## src/rtl/vmicro16_timer_multi_apb_pkg.sv

```systemverilog
// -----------------------------------------------------------------------------
// vmicro16_timer_multi_apb_pkg
// Shared definitions for the multi-channel APB timer: register offsets within
// a channel's 4-word window and the bit positions inside CTRL and STATUS.
// -----------------------------------------------------------------------------
package vmicro16_timer_multi_apb_pkg;

   // Register offset inside one channel window (S_PADDR[1:0]).
   typedef enum logic [1:0] {
      REG_LOAD   = 2'd0,
      REG_COUNT  = 2'd1,
      REG_CTRL   = 2'd2,
      REG_STATUS = 2'd3
   } reg_sel_e;

   // CTRL bit indices.
   localparam int CTRL_EN       = 0;
   localparam int CTRL_ONESHOT  = 1;
   localparam int CTRL_IRQ_EN   = 2;
   localparam int CTRL_RELOAD   = 3;  // write-only strobe, always reads 0
   localparam int CTRL_PRESCALE = 8;  // PRESCALE field starts here

   // STATUS bit indices.
   localparam int STATUS_EXPIRED = 0;

endpackage : vmicro16_timer_multi_apb_pkg

```

## src/rtl/vmicro16_timer_chan.sv

```systemverilog
// -----------------------------------------------------------------------------
// vmicro16_timer_chan
// One timer channel: LOAD/COUNT registers, control fields, prescaler and the
// sticky expiry flag.  The bus decode lives in the parent; this block only sees
// per-register write strobes and the write data.
//
// Ports
//   clk, reset        clock, asynchronous active-low reset
//   wr_load/ctrl/status  one-cycle write strobes for this channel
//   wdata             write data
//   load_o, count_o, ctrl_o, status_o   register read-back values
//   out               one-cycle pulse on expiry
//   irq               level interrupt = STATUS[0] & IRQ_EN
// -----------------------------------------------------------------------------
module vmicro16_timer_chan
   import vmicro16_timer_multi_apb_pkg::*;
#(
   parameter int DATA_WIDTH     = 16,
   parameter int PRESCALE_WIDTH = 8
) (
   input  logic                  clk,
   input  logic                  reset,
   input  logic                  wr_load,
   input  logic                  wr_ctrl,
   input  logic                  wr_status,
   input  logic [DATA_WIDTH-1:0] wdata,
   output logic [DATA_WIDTH-1:0] load_o,
   output logic [DATA_WIDTH-1:0] count_o,
   output logic [DATA_WIDTH-1:0] ctrl_o,
   output logic [DATA_WIDTH-1:0] status_o,
   output logic                  out,
   output logic                  irq
);

   logic [DATA_WIDTH-1:0]     load_q,     load_d;
   logic [DATA_WIDTH-1:0]     count_q,    count_d;
   logic [PRESCALE_WIDTH-1:0] presc_q,    presc_d;
   logic [PRESCALE_WIDTH-1:0] prescale_q, prescale_d;
   logic                      en_q,       en_d;
   logic                      oneshot_q,  oneshot_d;
   logic                      irq_en_q,   irq_en_d;
   logic                      status_q,   status_d;
   logic                      out_q,      out_d;
   logic                      tick;
   logic                      expire;

   always_comb begin
      // NOTE: every combinationally assigned signal gets a default first so no
      // path through the if/else tree leaves it unassigned (no latches).
      load_d     = load_q;
      count_d    = count_q;
      presc_d    = presc_q;
      prescale_d = prescale_q;
      en_d       = en_q;
      oneshot_d  = oneshot_q;
      irq_en_d   = irq_en_q;
      status_d   = status_q;
      tick       = 1'b0;
      expire     = 1'b0;

      // A LOAD or CTRL write owns the channel for that edge: the prescaler and
      // counter do not advance, so software sees exactly what it wrote.
      if (wr_load) begin
         load_d  = wdata;
         count_d = wdata;
         presc_d = '0;
      end else if (wr_ctrl) begin
         en_d       = wdata[CTRL_EN];
         oneshot_d  = wdata[CTRL_ONESHOT];
         irq_en_d   = wdata[CTRL_IRQ_EN];
         prescale_d = wdata[CTRL_PRESCALE +: PRESCALE_WIDTH];
         if (wdata[CTRL_RELOAD] || !wdata[CTRL_EN]) begin
            presc_d = '0;
         end
         if (wdata[CTRL_RELOAD]) begin
            count_d = load_q;
         end
      end else if (en_q) begin
         if (presc_q == prescale_q) begin
            tick    = 1'b1;
            presc_d = '0;
         end else begin
            presc_d = presc_q + PRESCALE_WIDTH'(1);
         end
      end else begin
         presc_d = '0;
      end

      if (tick) begin
         if (count_q != '0) begin
            count_d = count_q - DATA_WIDTH'(1);
         end else begin
            expire = 1'b1;
            if (oneshot_q) begin
               en_d = 1'b0;        // COUNT stays at 0
            end else begin
               count_d = load_q;
            end
         end
      end

      // Clear first, then set: an expiry on the same edge as a W1C wins.
      if (wr_status && wdata[STATUS_EXPIRED]) begin
         status_d = 1'b0;
      end
      if (expire) begin
         status_d = 1'b1;
      end

      out_d = expire;
   end

   // NOTE: all state, including LOAD, is cleared by reset so a channel always
   // comes out of reset idle with a defined payload on int_data.
   always_ff @(posedge clk or negedge reset) begin
      if (!reset) begin
         load_q     <= '0;
         count_q    <= '0;
         presc_q    <= '0;
         prescale_q <= '0;
         en_q       <= 1'b0;
         oneshot_q  <= 1'b0;
         irq_en_q   <= 1'b0;
         status_q   <= 1'b0;
         out_q      <= 1'b0;
      end else begin
         // NOTE: non-blocking assignments so every flop samples the pre-edge
         // values computed above, independent of statement order.
         load_q     <= load_d;
         count_q    <= count_d;
         presc_q    <= presc_d;
         prescale_q <= prescale_d;
         en_q       <= en_d;
         oneshot_q  <= oneshot_d;
         irq_en_q   <= irq_en_d;
         status_q   <= status_d;
         out_q      <= out_d;
      end
   end

   always_comb begin
      ctrl_o                                       = '0;
      ctrl_o[CTRL_EN]                              = en_q;
      ctrl_o[CTRL_ONESHOT]                         = oneshot_q;
      ctrl_o[CTRL_IRQ_EN]                          = irq_en_q;
      ctrl_o[CTRL_PRESCALE +: PRESCALE_WIDTH]      = prescale_q;
   end

   assign load_o   = load_q;
   assign count_o  = count_q;
   assign status_o = {{(DATA_WIDTH-1){1'b0}}, status_q};
   assign out      = out_q;
   assign irq      = status_q & irq_en_q;

endmodule : vmicro16_timer_chan

```

## src/rtl/vmicro16_timer_multi_apb.sv

```systemverilog
// -----------------------------------------------------------------------------
// vmicro16_timer_multi_apb
// APB slave wrapping CHANNELS independent down-counting timers.  Address is
// {channel, reg[1:0]}; zero wait states; reads are combinational.
//
// Ports
//   clk, reset                 clock, asynchronous active-low reset
//   S_PADDR                    {channel index, register offset}
//   S_PWRITE/S_PSELx/S_PENABLE APB control
//   S_PWDATA / S_PRDATA        write / read data (read is 0 when idle)
//   S_PREADY                   S_PSELx & S_PENABLE
//   out[ch]                    one-cycle expiry pulse
//   irq[ch]                    STATUS[0] & IRQ_EN
//   int_data[ch*DW +: DW]      LOAD value of channel ch
// -----------------------------------------------------------------------------
module vmicro16_timer_multi_apb
   import vmicro16_timer_multi_apb_pkg::*;
#(
   parameter int DATA_WIDTH     = 16,
   parameter int CHANNELS       = 4,
   parameter int PRESCALE_WIDTH = 8
) (
   input  logic                             clk,
   input  logic                             reset,
   input  logic [$clog2(CHANNELS)+1:0]      S_PADDR,
   input  logic                             S_PWRITE,
   input  logic                             S_PSELx,
   input  logic                             S_PENABLE,
   input  logic [DATA_WIDTH-1:0]            S_PWDATA,
   output logic [DATA_WIDTH-1:0]            S_PRDATA,
   output logic                             S_PREADY,
   output logic [CHANNELS-1:0]              out,
   output logic [CHANNELS-1:0]              irq,
   output logic [CHANNELS*DATA_WIDTH-1:0]   int_data
);

   localparam int ADDR_W = $clog2(CHANNELS) + 2;

   logic              access;
   logic              wr;
   logic [ADDR_W-1:0] chan_sel;   // full-width so indices >= CHANNELS never alias
   reg_sel_e          reg_sel;

   logic [DATA_WIDTH-1:0] load_a   [CHANNELS];
   logic [DATA_WIDTH-1:0] count_a  [CHANNELS];
   logic [DATA_WIDTH-1:0] ctrl_a   [CHANNELS];
   logic [DATA_WIDTH-1:0] status_a [CHANNELS];

   assign access   = S_PSELx & S_PENABLE;
   assign S_PREADY = access;
   assign wr       = access & S_PWRITE;
   assign chan_sel = S_PADDR >> 2;
   assign reg_sel  = reg_sel_e'(S_PADDR[1:0]);

   for (genvar g = 0; g < CHANNELS; g++) begin : g_chan
      logic hit;
      assign hit = wr && (chan_sel == ADDR_W'(g));

      vmicro16_timer_chan #(
         .DATA_WIDTH     (DATA_WIDTH),
         .PRESCALE_WIDTH (PRESCALE_WIDTH)
      ) u_chan (
         .clk       (clk),
         .reset     (reset),
         .wr_load   (hit && (reg_sel == REG_LOAD)),
         .wr_ctrl   (hit && (reg_sel == REG_CTRL)),
         .wr_status (hit && (reg_sel == REG_STATUS)),
         .wdata     (S_PWDATA),
         .load_o    (load_a[g]),
         .count_o   (count_a[g]),
         .ctrl_o    (ctrl_a[g]),
         .status_o  (status_a[g]),
         .out       (out[g]),
         .irq       (irq[g])
      );

      assign int_data[g*DATA_WIDTH +: DATA_WIDTH] = load_a[g];
   end

   always_comb begin
      S_PRDATA = '0;
      if (access) begin
         for (int i = 0; i < CHANNELS; i++) begin
            if (chan_sel == ADDR_W'(i)) begin
               case (reg_sel)
                  REG_LOAD:   S_PRDATA = load_a[i];
                  REG_COUNT:  S_PRDATA = count_a[i];
                  REG_CTRL:   S_PRDATA = ctrl_a[i];
                  REG_STATUS: S_PRDATA = status_a[i];
                  default:    S_PRDATA = '0;
               endcase
            end
         end
      end
   end

endmodule : vmicro16_timer_multi_apb

```

## config.mk

```make
export PLATFORM = asap7
export DESIGN_NAME = vmicro16_timer_multi_apb
export DESIGN_NICKNAME = d
export VERILOG_FILES = /design/src/rtl/vmicro16_timer_multi_apb_pkg.sv /design/src/rtl/vmicro16_timer_chan.sv /design/src/rtl/vmicro16_timer_multi_apb.sv
export SDC_FILE = /design/constraint.sdc
export NUM_CORES = 1
export LEC_CHECK = 0
export ABC_AREA = 1
export BUFFER_PORTS_ARGS = -buffer_cell BUFx4_ASAP7_75t_R
export CAP_MARGIN = 20
export CORE_MARGIN = 2.5
export CORE_UTILIZATION = 60
export CORNER = TC
export CTS_CLUSTER_DIAMETER = 40
export DETAILED_ROUTE_END_ITERATION = 10
export PLACE_DENSITY_LB_ADDON = 0.08
export RECOVER_POWER = 100
export SETUP_SLACK_MARGIN = 2.0
export SLEW_MARGIN = 25
export SYNTH_ARGS = -nofsm -noshare
export SYNTH_HDL_FRONTEND = slang
export SYNTH_SLANG_ARGS = --single-unit
```

## constraint.sdc

```tcl
# times in ps, capacitances in fF
create_clock -name clk -period 555 [get_ports clk]
set_clock_uncertainty 15 [all_clocks]
set_input_delay 55.5 -clock clk [delete_from_list [all_inputs] [get_ports clk]]
set_output_delay 55.5 -clock clk [all_outputs]
set_load 1 [all_outputs]
```

Word-level counts from Yosys, hierarchy flattened
Cells that the tools add are included.
- output and inout port bits: 89
- logic and storage cells: 206
- flip-flop bits (word level): 212
- input bits: 25
- add/sub/neg operators: 8
- multiplexer cells: 102
- eq/ne operators: 14
- reduce and logical (&&, ||, !) cells: 36
- bitwise logic cells: 10
- operators with widths (operator ; number):
    $mux 16 ; 29
    $pmux 16 s4 ; 4
    $mux 8 ; 17
    $reduce_bool 16->1 ; 4
    $sub 16x1->16 const B ; 4
    $mux 1 ; 52
    $add 8x1->8 const B ; 4
    $eq 8x8->1 ; 4
    $logic_and 1x1->1 ; 20
    $ne 3x2->1 const B ; 4
    $eq 2x2->1 const B ; 4
    $reduce_and 2->1 ; 4
    $reduce_bool 2->1 ; 4
    $and 1x1->1 ; 6
    $eq 2x1->1 const B ; 2
    $logic_not 4->1 ; 1
    $not 1->1 ; 4
    $logic_not 2->1 ; 1
    $logic_not 1->1 ; 1
    $logic_or 1x1->1 ; 1

Longest topological paths before layout
Gate-level depths: netlist (run 1).
- depth after elaboration: 9
- mapped depth: 12
- mapped depth without buffers: 11

By module
From an unflattened synthesis (run 1), not the netlist that was laid out.
- cells, all modules: 2168
- area, all modules: 273.885 um2
- modules (own cells, without submodules) (module ; cells an instance ; seq. area each (um2) ; area an instance (um2) ; instances):
    vmicro16_timer_chan at g_chan[1].u_chan ... ; 452 ; 20.091 ; 58.641 ; 2
    vmicro16_timer_chan at g_chan[3].u_chan ; 462 ; 20.091 ; 58.699 ; 1
    vmicro16_timer_chan at g_chan[0].u_chan ; 451 ; 20.091 ; 57.343 ; 1
    vmicro16_timer_multi_apb ; 351 ; 0.000 ; 40.562 ; 1

Worst setup path before layout (run 1)
No wires, ideal clock.
- path type: register to register
- start: reg g_chan[0].u_chan.count_q[0]
- end: reg g_chan[0].u_chan.count_q[7]
- cell stages (with the launch flop): 11
- buffers on the path: 1
- path slack: 211.7 ps
- period minus slack after synthesis: 343.3 ps
- library setup time: 23.4 ps
- arrival time: 305.0 ps
- data required time: 516.6 ps
- path through: DFFASRHQNx1 > NAND2x1 > NOR3x1 > NAND2x2 > NOR2x2 > NAND3x2 > INVx2 > NAND3x2 > BUFx6f > NOR2x1 > OAI21x1
- cells in the longest elaborated chain, start to end: 3
- elaborated cells between the ends (all ways): 4
- those cells by class: add/sub (1); mux (2); reduce/logical (1)
- ends and longest elaborated chain (element ; line ; source):
    from (decl) ; vmicro16_timer_chan.sv:36 ; logic [DATA_WIDTH-1:0] count_q, count_d;
    from (signal assigned) ; vmicro16_timer_chan.sv:130 ; count_q <= count_d;
    $sub 16x1->16 / $reduce_bool 16->1 (equally long branches) ; vmicro16_timer_chan.sv:91, vmicro16_timer_chan.sv:90 ;
    $mux 16 * ; vmicro16_timer_chan.sv:90 ; if (count_q != '0) begin
    $mux 16 * ; vmicro16_timer_chan.sv:89 ; if (tick) begin
    via g_chan[0].u_chan.count_d[7] ; vmicro16_timer_chan.sv:36 ;
Mark *: on every way through the listed nets, which the timed path passes. The rest lies on a longest branch.
A chain may end at the register's enable or synchronous reset.

Worst setup path in the final report (run 1)
- start: in S_PADDR[0]
- end: out S_PRDATA[7]
- cells in the longest elaborated chain, start to end: 7
- elaborated cells between the ends (all ways): 13
- those cells by class: eq/ne (3); mux (9); reduce/logical (1)
- ends and longest elaborated chain (element ; line ; source):
    from (decl) ; vmicro16_timer_multi_apb.sv:25 ; input logic [$clog2(CHANNELS)+1:0] S_PADDR,
    $eq 2x2->1, or another cell as far along ; vmicro16_timer_multi_apb.sv:85 ; case (reg_sel)
    $pmux 16 s4 ; vmicro16_timer_multi_apb.sv:85 ;
    $mux 16 (3 in series) ; vmicro16_timer_multi_apb.sv:84 ; if (chan_sel == ADDR_W'(i)) begin
    $mux 16 * ; vmicro16_timer_multi_apb.sv:84 ;
    $mux 16 * ; vmicro16_timer_multi_apb.sv:82 ; if (access) begin
    to (decl) ; vmicro16_timer_multi_apb.sv:30 ; output logic [DATA_WIDTH-1:0] S_PRDATA,
Every way passes the cells marked *; elsewhere a longest branch is shown, timed or not.

==> results of run 1 <==
## layout by cell type, fill, tap and decap left out, types with 33 or more instances in the layout
cell,n
AND2x2,94
AO21x1,210
AOI21x1,69
BUFx2,56
BUFx4,115
BUFx8,33
DFFASRHQNx1,212
INVx1,203
NAND2x1,168
NOR2x1,153
OA211x2,41
OAI21x1,173
TIEHIx1,212
XOR2x2,62
## worst register-to-register path, stage delays in order, from the launching register on
cell and delay [ps]:
DFFASRHQNx1 78, XOR2x2 40, OR4x1 38, NOR2x1 57, NAND2x1 67, BUFx2 60
AOI21x1 28, OAI21x1 16, NAND2x1 15
## cells by family (layout without fill, tap and decap cells)
family,count (synthesis),in the layout
AOI/OAI and AO/OA,623,623
and+or+nand+nor,517,517
buffers and inverters,308,424
DFF,212,212
xor gates and xnor gates,76,76
other,1,212
## metal layers
metal	vias up	GRT usage [%]	part of all wire, %
M5	0	2.76	3.8
M1	6191	-	-
M7	-	0	0
M2	9907	28.8	31
M3	1561	25.5	49
M6	0	0	0
M4	165	3.99	16
## stage by stage
| step | instance area [um^2] | setup WS, ps | power [mW] | cells | utilization (%) |
|---|---|---|---|---|---|
| after global placement | 246 | 56.2 | 1.06 | 2127 | 66.3 |
| after global routing | 255 | 24.4 | 1.53 | 2206 | 68.5 |
| final | 255 | 23.2 | 1.49 | 2206 | 68.5 |
| after CTS | 256 | 68.0 | 1.49 | 2204 | 68.9 |
| after detailed placement | 246 | 49.4 | 1.07 | 2127 | 66.3 |
| after floorplan | 237 | 212 | 0.955 | 1948 | - |
## worst min path at each step
| stage | start | to | cells past startpoint |
|---|---|---|---|
| 2_1_floorplan | reset | g_chan[0].u_chan.count_o[0] | 0 |
| 5_1_grt | S_PADDR[0] | g_chan[2].u_chan.status_q | 3 |
| 4_1_cts | S_PADDR[1] | g_chan[2].u_chan.status_q | 3 |
| 6_report | S_PADDR[0] | g_chan[2].u_chan.status_q | 3 |
| 3_5_place_dp | g_chan[1].u_chan.status_q | g_chan[1].u_chan.status_q | 1 |
| 3_3_place_gp | g_chan[3].u_chan.status_q | g_chan[3].u_chan.status_q | 1 |
## flip-flops by register name, indices dropped and copies added, names as in the netlist
name	cells
g_chan.u_chan.presc_q	32
g_chan.u_chan.load_o	64
g_chan.u_chan.out	4
g_chan.u_chan.count_o	64
g_chan.u_chan.status_q	4
g_chan.u_chan.irq_en_q	4
g_chan.u_chan.prescale_q	32
g_chan.u_chan.en_q	4
g_chan.u_chan.oneshot_q	4
## cell usage after synthesis (all sizes together) (27+ instances only)
cell,n,share of area [%]
BUF,100,3.7
XOR2,62,4.4
DFFASRHQN,212,35
OA22,27,1.7
AND3,29,1.1
AO21,210,8.1
NOR2,162,6.6
OA211,41,2.1
AO22,31,1.8
AOI21,69,3.5
NAND2,172,6.7
AND2,95,3.7
INV,208,4.1
OA21,30,1.3
OAI21,173,8.9
## cell type report
type | instances | area, um^2 | area share (%)
sequential | 212 | 80.4 | 31.6
tie | 212 | 9.27 | 3.64
multi-input combinational | 1216 | 129 | 50.5
timing repair buffer | 168 | 15.6 | 6.14
clock buffer | 47 | 7.28 | 2.86
tap | 142 | 4.14 | 1.63
inverter | 208 | 9.17 | 3.60
clock inverter | 1 | 0.117 | 0.0458
## power groups by stage
stage / clock network (mW) / registers [mW] / logic [mW]
floorplan: 0 / 0.506 / 0.449
global placement: 0 / 0.524 / 0.538
detailed placement: 0 / 0.524 / 0.544
CTS: 0.418 / 0.518 / 0.551
global route: 0.435 / 0.524 / 0.575
finish: 0.419 / 0.520 / 0.551
==> results.tsv, run 1 <==
stage	metric	value	unit
worst_setup_path	CP startpoint kind	input pin	
floorplanning	core outline area	372	um^2
pwr	pwr/cell area	5850	nW/um^2
synth	Seq cells post-synth	212	
floorplanning	Cell Rows	71	
floorplanning	die height	24.5	um
timing	relative slew slack	-20.7	%
synth	XOR/XNOR share of the synthesized area	5.36	%
timing	unrepaired setup endpoints after global routing	no	
pwr	internal power	0.938	mW
worst_setup_path	cell class contributing the biggest share of worst-path delay	buffers and inverters	
worst_setup_path	critical path endpoint	S_PRDATA[7]	
worst_setup_path	r2r startpoint	g_chan[2].u_chan.presc_q[6]	
worst_setup_path	critical path's slowest cell	BUFx2	
run_status	status	finished, violations left	
timing	TNS Setup	0	ps
clocking	Clock Root Buffer	BUFx4	
timing	final period demand of the worst path	532	ps
timing	final hold vios	0	
floorplanning	Initial Util	61.2	%
clocking	Worst-path clk slew	15	ps
clocking	number of buffers added for setup after CTS	0	
clocking	largest buffer count on any clock path	3	
timing	achievable clock frequency	1.88	GHz
layout	Layout area overhead	12.0	%
pwr	Leak Pwr	197	nW
layout	fin nets	2071	
pwr	Net Sw Power	0.551	mW
floorplanning	die area	599	um^2
routing	routed len/inst	2.89	um
floorplanning	chip width	24.5	um
routing	M3 wire length	3.09	mm
synth	post-synthesis sequential area ratio	35.3	%
synth	simple-gate share of the synthesized area	21.3	%
synth	largest family of logic cells by synthesized area	compound AO/OA/AOI/OAI gates	
synth	Yosys cell types	40	
clocking	CTS tree	built	
pwr	sequential share of power	34.9	%
place	Detail Placement HPWL	4.50	mm
floorplanning	I/O pin cnt	114	
timing	setup violators final	0	
synth	compound-gate portion of the synthesized area	30.2	%
routing	M2 wire length	2.00	mm
pwr	Clock power frac	28.1	%
worst_setup_path	CP Class	input pin to primary output	
worst_setup_path	Critical Path End Type	primary output	
place	IO buf count	113	
worst_setup_path	CP Data Required Time	485	ps
routing	DRC	0	
global_routing	number of global-route vias before repair	15500	
routing	Final ANT Viol Nets	0	
timing	Worst-Margin Slew	386	ps
synth	asr flop ratio synth	100	%
pwr	Max rail drop VDD	2.10	mV
layout	layout cell share with drive strength beyond 1	24.7	%
routing	TritonRoute pass-1 iters	4	
layout	Ant. Diodes	0	
synth	Mapped Area	227	um^2
hold_path	type of the most critical hold path	input pin to flop	
clocking	number of CTS-inserted buffers	28	
timing	Max Slew Vio Count	151	
pwr	combinational share of power	37.0	%
synth	Synthesis Warnings	1	
worst_setup_path	reg2reg path depth	8	
timing	Final period util	95.8	%
global_routing	GR Util All Layers	12.5	%
global_routing	first-pass GRT wire length	9.37	mm
routing	vias	17800	
synth	Avg Cell Area, Syn	0.131	um^2
routing	drt total wl	6.37	mm
worst_setup_path	cell repeated most along the worst path	BUFx4	
worst_setup_path	CP bufs+invs	4	
place	GP Congestion	0.610	
clocking	clk sinks	212	
routing	routed vias/inst	8.08	
global_routing	pin count of the biggest net entering global routing	76	
clocking	worst skew pair latency	104	ps
synth	Mapped Cells	1737	
worst_setup_path	critical path depth in cells	8	
routing	DR WL M4	1.04	mm
worst_setup_path	worst path cell trace	BUFx4, INVx1, NOR2x1, BUFx2, AO22x1, AO32x1, OA211x2, BUFx4	
synth	Adder-Cell Fraction of Synth Area	0	%
clocking	hold-fix buffers at CTS	29	
global_routing	grt total ovfl	0	
worst_setup_path	reg2reg end	g_chan[2].u_chan.count_o[3]	
pwr	switching share of power	37.0	%
worst_setup_path	Critical Path Max Stage Delay	88	ps
worst_setup_path	Critical Path AT	461	ps
routing	initial DRC count	424	
worst_setup_path	critical path fanouts, max	27	
worst_setup_path	CP Launch Point	S_PADDR[0]	
job	max-cap viol count	0	
synth	Synth Flop Type	DFFASRHQNx1	
timing	worst hold slack	9.14	ps
clocking	H-tree levels	1	
worst_setup_path	r2r setup slk	122	ps
layout	Fill cells	2047	
run_status	failing checks	max-slew violations	
(Power assumes the default switching activity.)
==> inputs of run 2 (changes only) <==
--- a/config.mk
+++ b/config.mk
@@ -19,4 +19,6 @@
 export SLEW_MARGIN = 25
 export SYNTH_ARGS = -nofsm -noshare
 export SYNTH_HDL_FRONTEND = slang
+export SYNTH_HIERARCHICAL = 1
+export SYNTH_MINIMUM_KEEP_SIZE = 0
 export SYNTH_SLANG_ARGS = --single-unit
==> run 2 against run 1 <==
The flow still finishes with violations (max-slew violations). Sequential cell count unchanged. Via count up 13%. Wire length up 9.2%. Synthesized area up 20%. Total power up 42%. First-iteration DRC count up 15%. Synthesized cell count up 25%. Sequential power up 20%. Register-to-register slack better by 22 ps. Critical path type is now input pin to flop. Largest cell class unchanged.
==> results.tsv, run 2 <==
stage	metric	value	unit	change
routing	initial DRC count	487		was 424
place	IO buf count	113		unchanged
synth	Mapped Cells	2168		was 1737
global_routing	pin count of the biggest net entering global routing	146		was 76
timing	unrepaired setup endpoints after global routing	no		unchanged
clocking	CTS tree	built		unchanged
routing	drt total wl	6.96	mm	was 6.37 mm
timing	achievable clock frequency	2.01	GHz	was 1.88 GHz
timing	Final period util	89.5	%	was 95.8%
floorplanning	Cell Rows	78		was 71
worst_setup_path	CP Class	input pin to flop		was input pin to primary output
synth	most frequent cell after synthesis	INVx1		was DFFASRHQNx1
global_routing	GR Util All Layers	11.6	%	was 12.5%
clocking	H-tree levels	1		unchanged
timing	Max Slew Vio Count	128		was 151
timing	final setup margin	58.2	ps	was 23.2 ps
floorplanning	die area	695	um^2	was 599 um^2
place	GP Congestion	0.638		was 0.610
timing	relative slew slack	-15.9	%	was -20.7%
job	max-cap viol count	0		unchanged
timing	setup violators final	0		unchanged
worst_setup_path	CP Launch Point	S_PADDR[1]		was S_PADDR[0]
synth	Avg Cell Area, Syn	0.126	um^2	was 0.131 um^2
place	Detail Placement HPWL	5.11	mm	was 4.50 mm
synth	Seq cells post-synth	212		unchanged
floorplanning	Initial Util	61.1	%	was 61.2%
pwr	Leak Pwr	219	nW	was 197 nW
timing	final hold vios	0		unchanged
routing	Final ANT Viol Nets	0		unchanged
clocking	Worst-path clk slew	17	ps	was 15 ps
worst_setup_path	CP startpoint kind	input pin		unchanged
routing	vias	20100		was 17800
worst_setup_path	Critical Path AT	543	ps	was 461 ps
hold_path	type of the most critical hold path	input pin to flop		unchanged
synth	asr flop ratio synth	100	%	unchanged
place	post-place setup slack	44.4	ps	was 49.4 ps
floorplanning	chip width	26.4	um	was 24.5 um
timing	worst hold slack	3.69	ps	was 9.14 ps
routing	routed len/inst	2.69	um	was 2.89 um
clocking	clk sinks	212		unchanged
run_status	status	finished, violations left		unchanged
layout	most frequent cells in the layout	INVx1 (252), DFFASRHQNx1 (212), TIEHIx1 (212)		was DFFASRHQNx1 (212), TIEHIx1 (212), AO21x1 (210)
floorplanning	I/O pin cnt	114		unchanged
worst_setup_path	critical path fanouts, max	17		was 27
floorplanning	die height	26.4	um	was 24.5 um
floorplanning	core outline area	448	um^2	was 372 um^2
pwr	pwr/cell area	7220	nW/um^2	was 5850 nW/um^2
routing	routed vias/inst	7.77		was 8.08
timing	TNS Setup	0	ps	unchanged
synth	area leader, netlist	DFFASRHQNx1		unchanged
global_routing	first-pass GRT wire length	10.3	mm	was 9.37 mm
layout	Ant. Diodes	0		unchanged
pwr	Max rail drop VDD	4.89	mV	was 2.10 mV
clocking	worst skew pair latency	87	ps	was 104 ps
worst_setup_path	Critical Path Max Stage Delay	97	ps	was 88 ps
routing	TritonRoute pass-1 iters	6		was 4
synth	post-synthesis sequential area ratio	29.3	%	was 35.3%
layout	layout cell share with drive strength beyond 1	21.0	%	was 24.7%
synth	Synthesis Warnings	36		was 1
timing	Worst-Margin Slew	371	ps	was 386 ps
hold_path	hold path startpoint	S_PWDATA[10]		was S_PADDR[0]
clocking	Clock Root Buffer	BUFx8		was BUFx4
layout	fin nets	2444		was 2071
synth	Yosys cell types	46		was 40
worst_setup_path	worst path cell trace	BUFx4, BUFx2, NOR2x2, AND3x1, INVx1, AND3x1, INVx1, OR3x1, AND2x2, AOI21x1		was BUFx4, INVx1, NOR2x1, BUFx2, AO22x1, AO32x1, OA211x2, BUFx4
synth	top cells by count, synth	INVx1 (250), DFFASRHQNx1 (212), NAND2x1 (204)		was DFFASRHQNx1 (212), AO21x1 (210), INVx1 (198)
synth	Mapped Area	274	um^2	was 227 um^2
synth	leading post-synthesis cells by cell area	DFFASRHQNx1 (29%), OAI21x1 (7.9%), AOI21x1 (6.9%), NAND2x1 (6.5%), AOI22x1 (5.4%)		was DFFASRHQNx1 (35%), OAI21x1 (8.9%), AO21x1 (8.1%), NAND2x1 (6.4%), NOR2x1 (5.7%)
global_routing	grt total ovfl	0		unchanged
worst_setup_path	r2r startpoint	g_chan[1].u_chan/presc_q[5]		was g_chan[2].u_chan.presc_q[6]
global_routing	number of global-route vias before repair	17500		was 15500
worst_setup_path	Critical Path End Type	flop		was primary output
worst_setup_path	CP Data Required Time	601	ps	was 485 ps
worst_setup_path	critical path's slowest cell	OR3x1		was BUFx2
clocking	largest buffer count on any clock path	3		unchanged
layout	commonest non-fill, non-tap cell in the layout	INVx1		
synth	Synth top area share	29.3	%	was 35.3%
run_status	failing checks	max-slew violations		unchanged
layout	Layout area overhead	7.05	%	was 12.0%
synth	Synth Flop Type	DFFASRHQNx1		unchanged
timing	final period demand of the worst path	497	ps	was 532 ps
clocking	number of CTS-inserted buffers	15		was 28
routing	DRC	0		unchanged
[run 2: cell count changes after synthesis, sizes merged, moves of 30 or more]
| cell | change |
|---|---|
| BUF | +105 |
| AOI21 | +93 |
| AOI22 | +89 |
| INV | +67 |
| NAND2 | +57 |
| AO21 | -46 |
| OA211 | -41 |
| AND3 | +38 |
| NOR2 | +30 |
[run 2: critical path: cells and delay by family]
kind	cells	cell delay [ps]
and+or+nand+nor	5	299
buffers and inverters	4	163
AOI/OAI and AO/OA	1	13
[run 2: layer usage]
metal / track usage (%) / vias to the layer above / routed length (um)
M2: 27.8 / 11200 / 2440
M6: 0 / 0 / 1
M1: - / 7216 / -
M7: 0 / - / 0
M4: 3.26 / 130 / 954
M5: 1.79 / 2 / 169
M3: 23.4 / 1481 / 3390
[run 2: where the power goes]
part / internal [mW] / total [mW] / switching [mW]
Clock: 0.213 / 0.385 / 0.172
Combinational: 0.449 / 1.11 / 0.659
Sequential: 0.496 / 0.623 / 0.127
[run 2: final cells by class]
| type | count | area, um^2 |
|---|---|---|
| clock buffer | 23 | 5.66 |
| clock inverter | 2 | 0.190 |
| timing repair buffer | 155 | 15.0 |
| tie | 292 | 12.8 |
| sequential | 212 | 80.4 |
| tap | 156 | 4.55 |
| inverter | 275 | 12.9 |
| multi-input combinational | 1468 | 162 |
| fill | 2498 | 155 |
[run 2: worst paths after layout]
check                                               end  slack [ps]  cells past startpoint
hold / removal              g_chan[2].u_chan/load_o[10]           4                      3
hold reg to reg             g_chan[2].u_chan/load_o[14]          46                      1
setup reg to reg           g_chan[1].u_chan/count_o[13]         144                      7
setup / recovery           g_chan[3].u_chan/count_o[14]          58                     10
min in group asynchronous   g_chan[1].u_chan/load_o[11]          17                      5
max in group asynchronous   g_chan[0].u_chan/count_o[9]         132                      7
[run 2: logic make-up (layout without fill, tap and decap cells)]
kind of cell / after synthesis / after routing / share of synthesized area [%]
XOR/XNOR: 83 / 83 / 4.87
buffers and inverters: 480 / 455 / 11.3
flip-flops: 212 / 212 / 29.3
AND/OR/NAND/NOR: 689 / 689 / 25.2
other: 8 / 292 / 0.128
AO/OA/AOI/OAI: 696 / 696 / 29.1
[run 2: what timing repair did]
| action | 4_1_cts | 5_1_grt |
|---|---|---|
| setup buffers | 0 | 0 |
| endpoints found under the hold margin | 78 | 7 |
| hold buffers | 7 | 1 |
[run 2: through the flow]
| step | power (mW) | cell area, um^2 | cells | util [%] |
|---|---|---|---|---|
| 5_1_grt | 2.19 | 293 | 2583 | 65.4 |
| 3_5_place_dp | 1.73 | 287 | 2548 | 64.1 |
| 3_3_place_gp | 1.72 | 287 | 2548 | 64.1 |
| 6_report | 2.12 | 293 | 2583 | 65.4 |
| 2_1_floorplan | 1.58 | 286 | 2452 | - |
| 4_1_cts | 2.11 | 294 | 2580 | 65.6 |
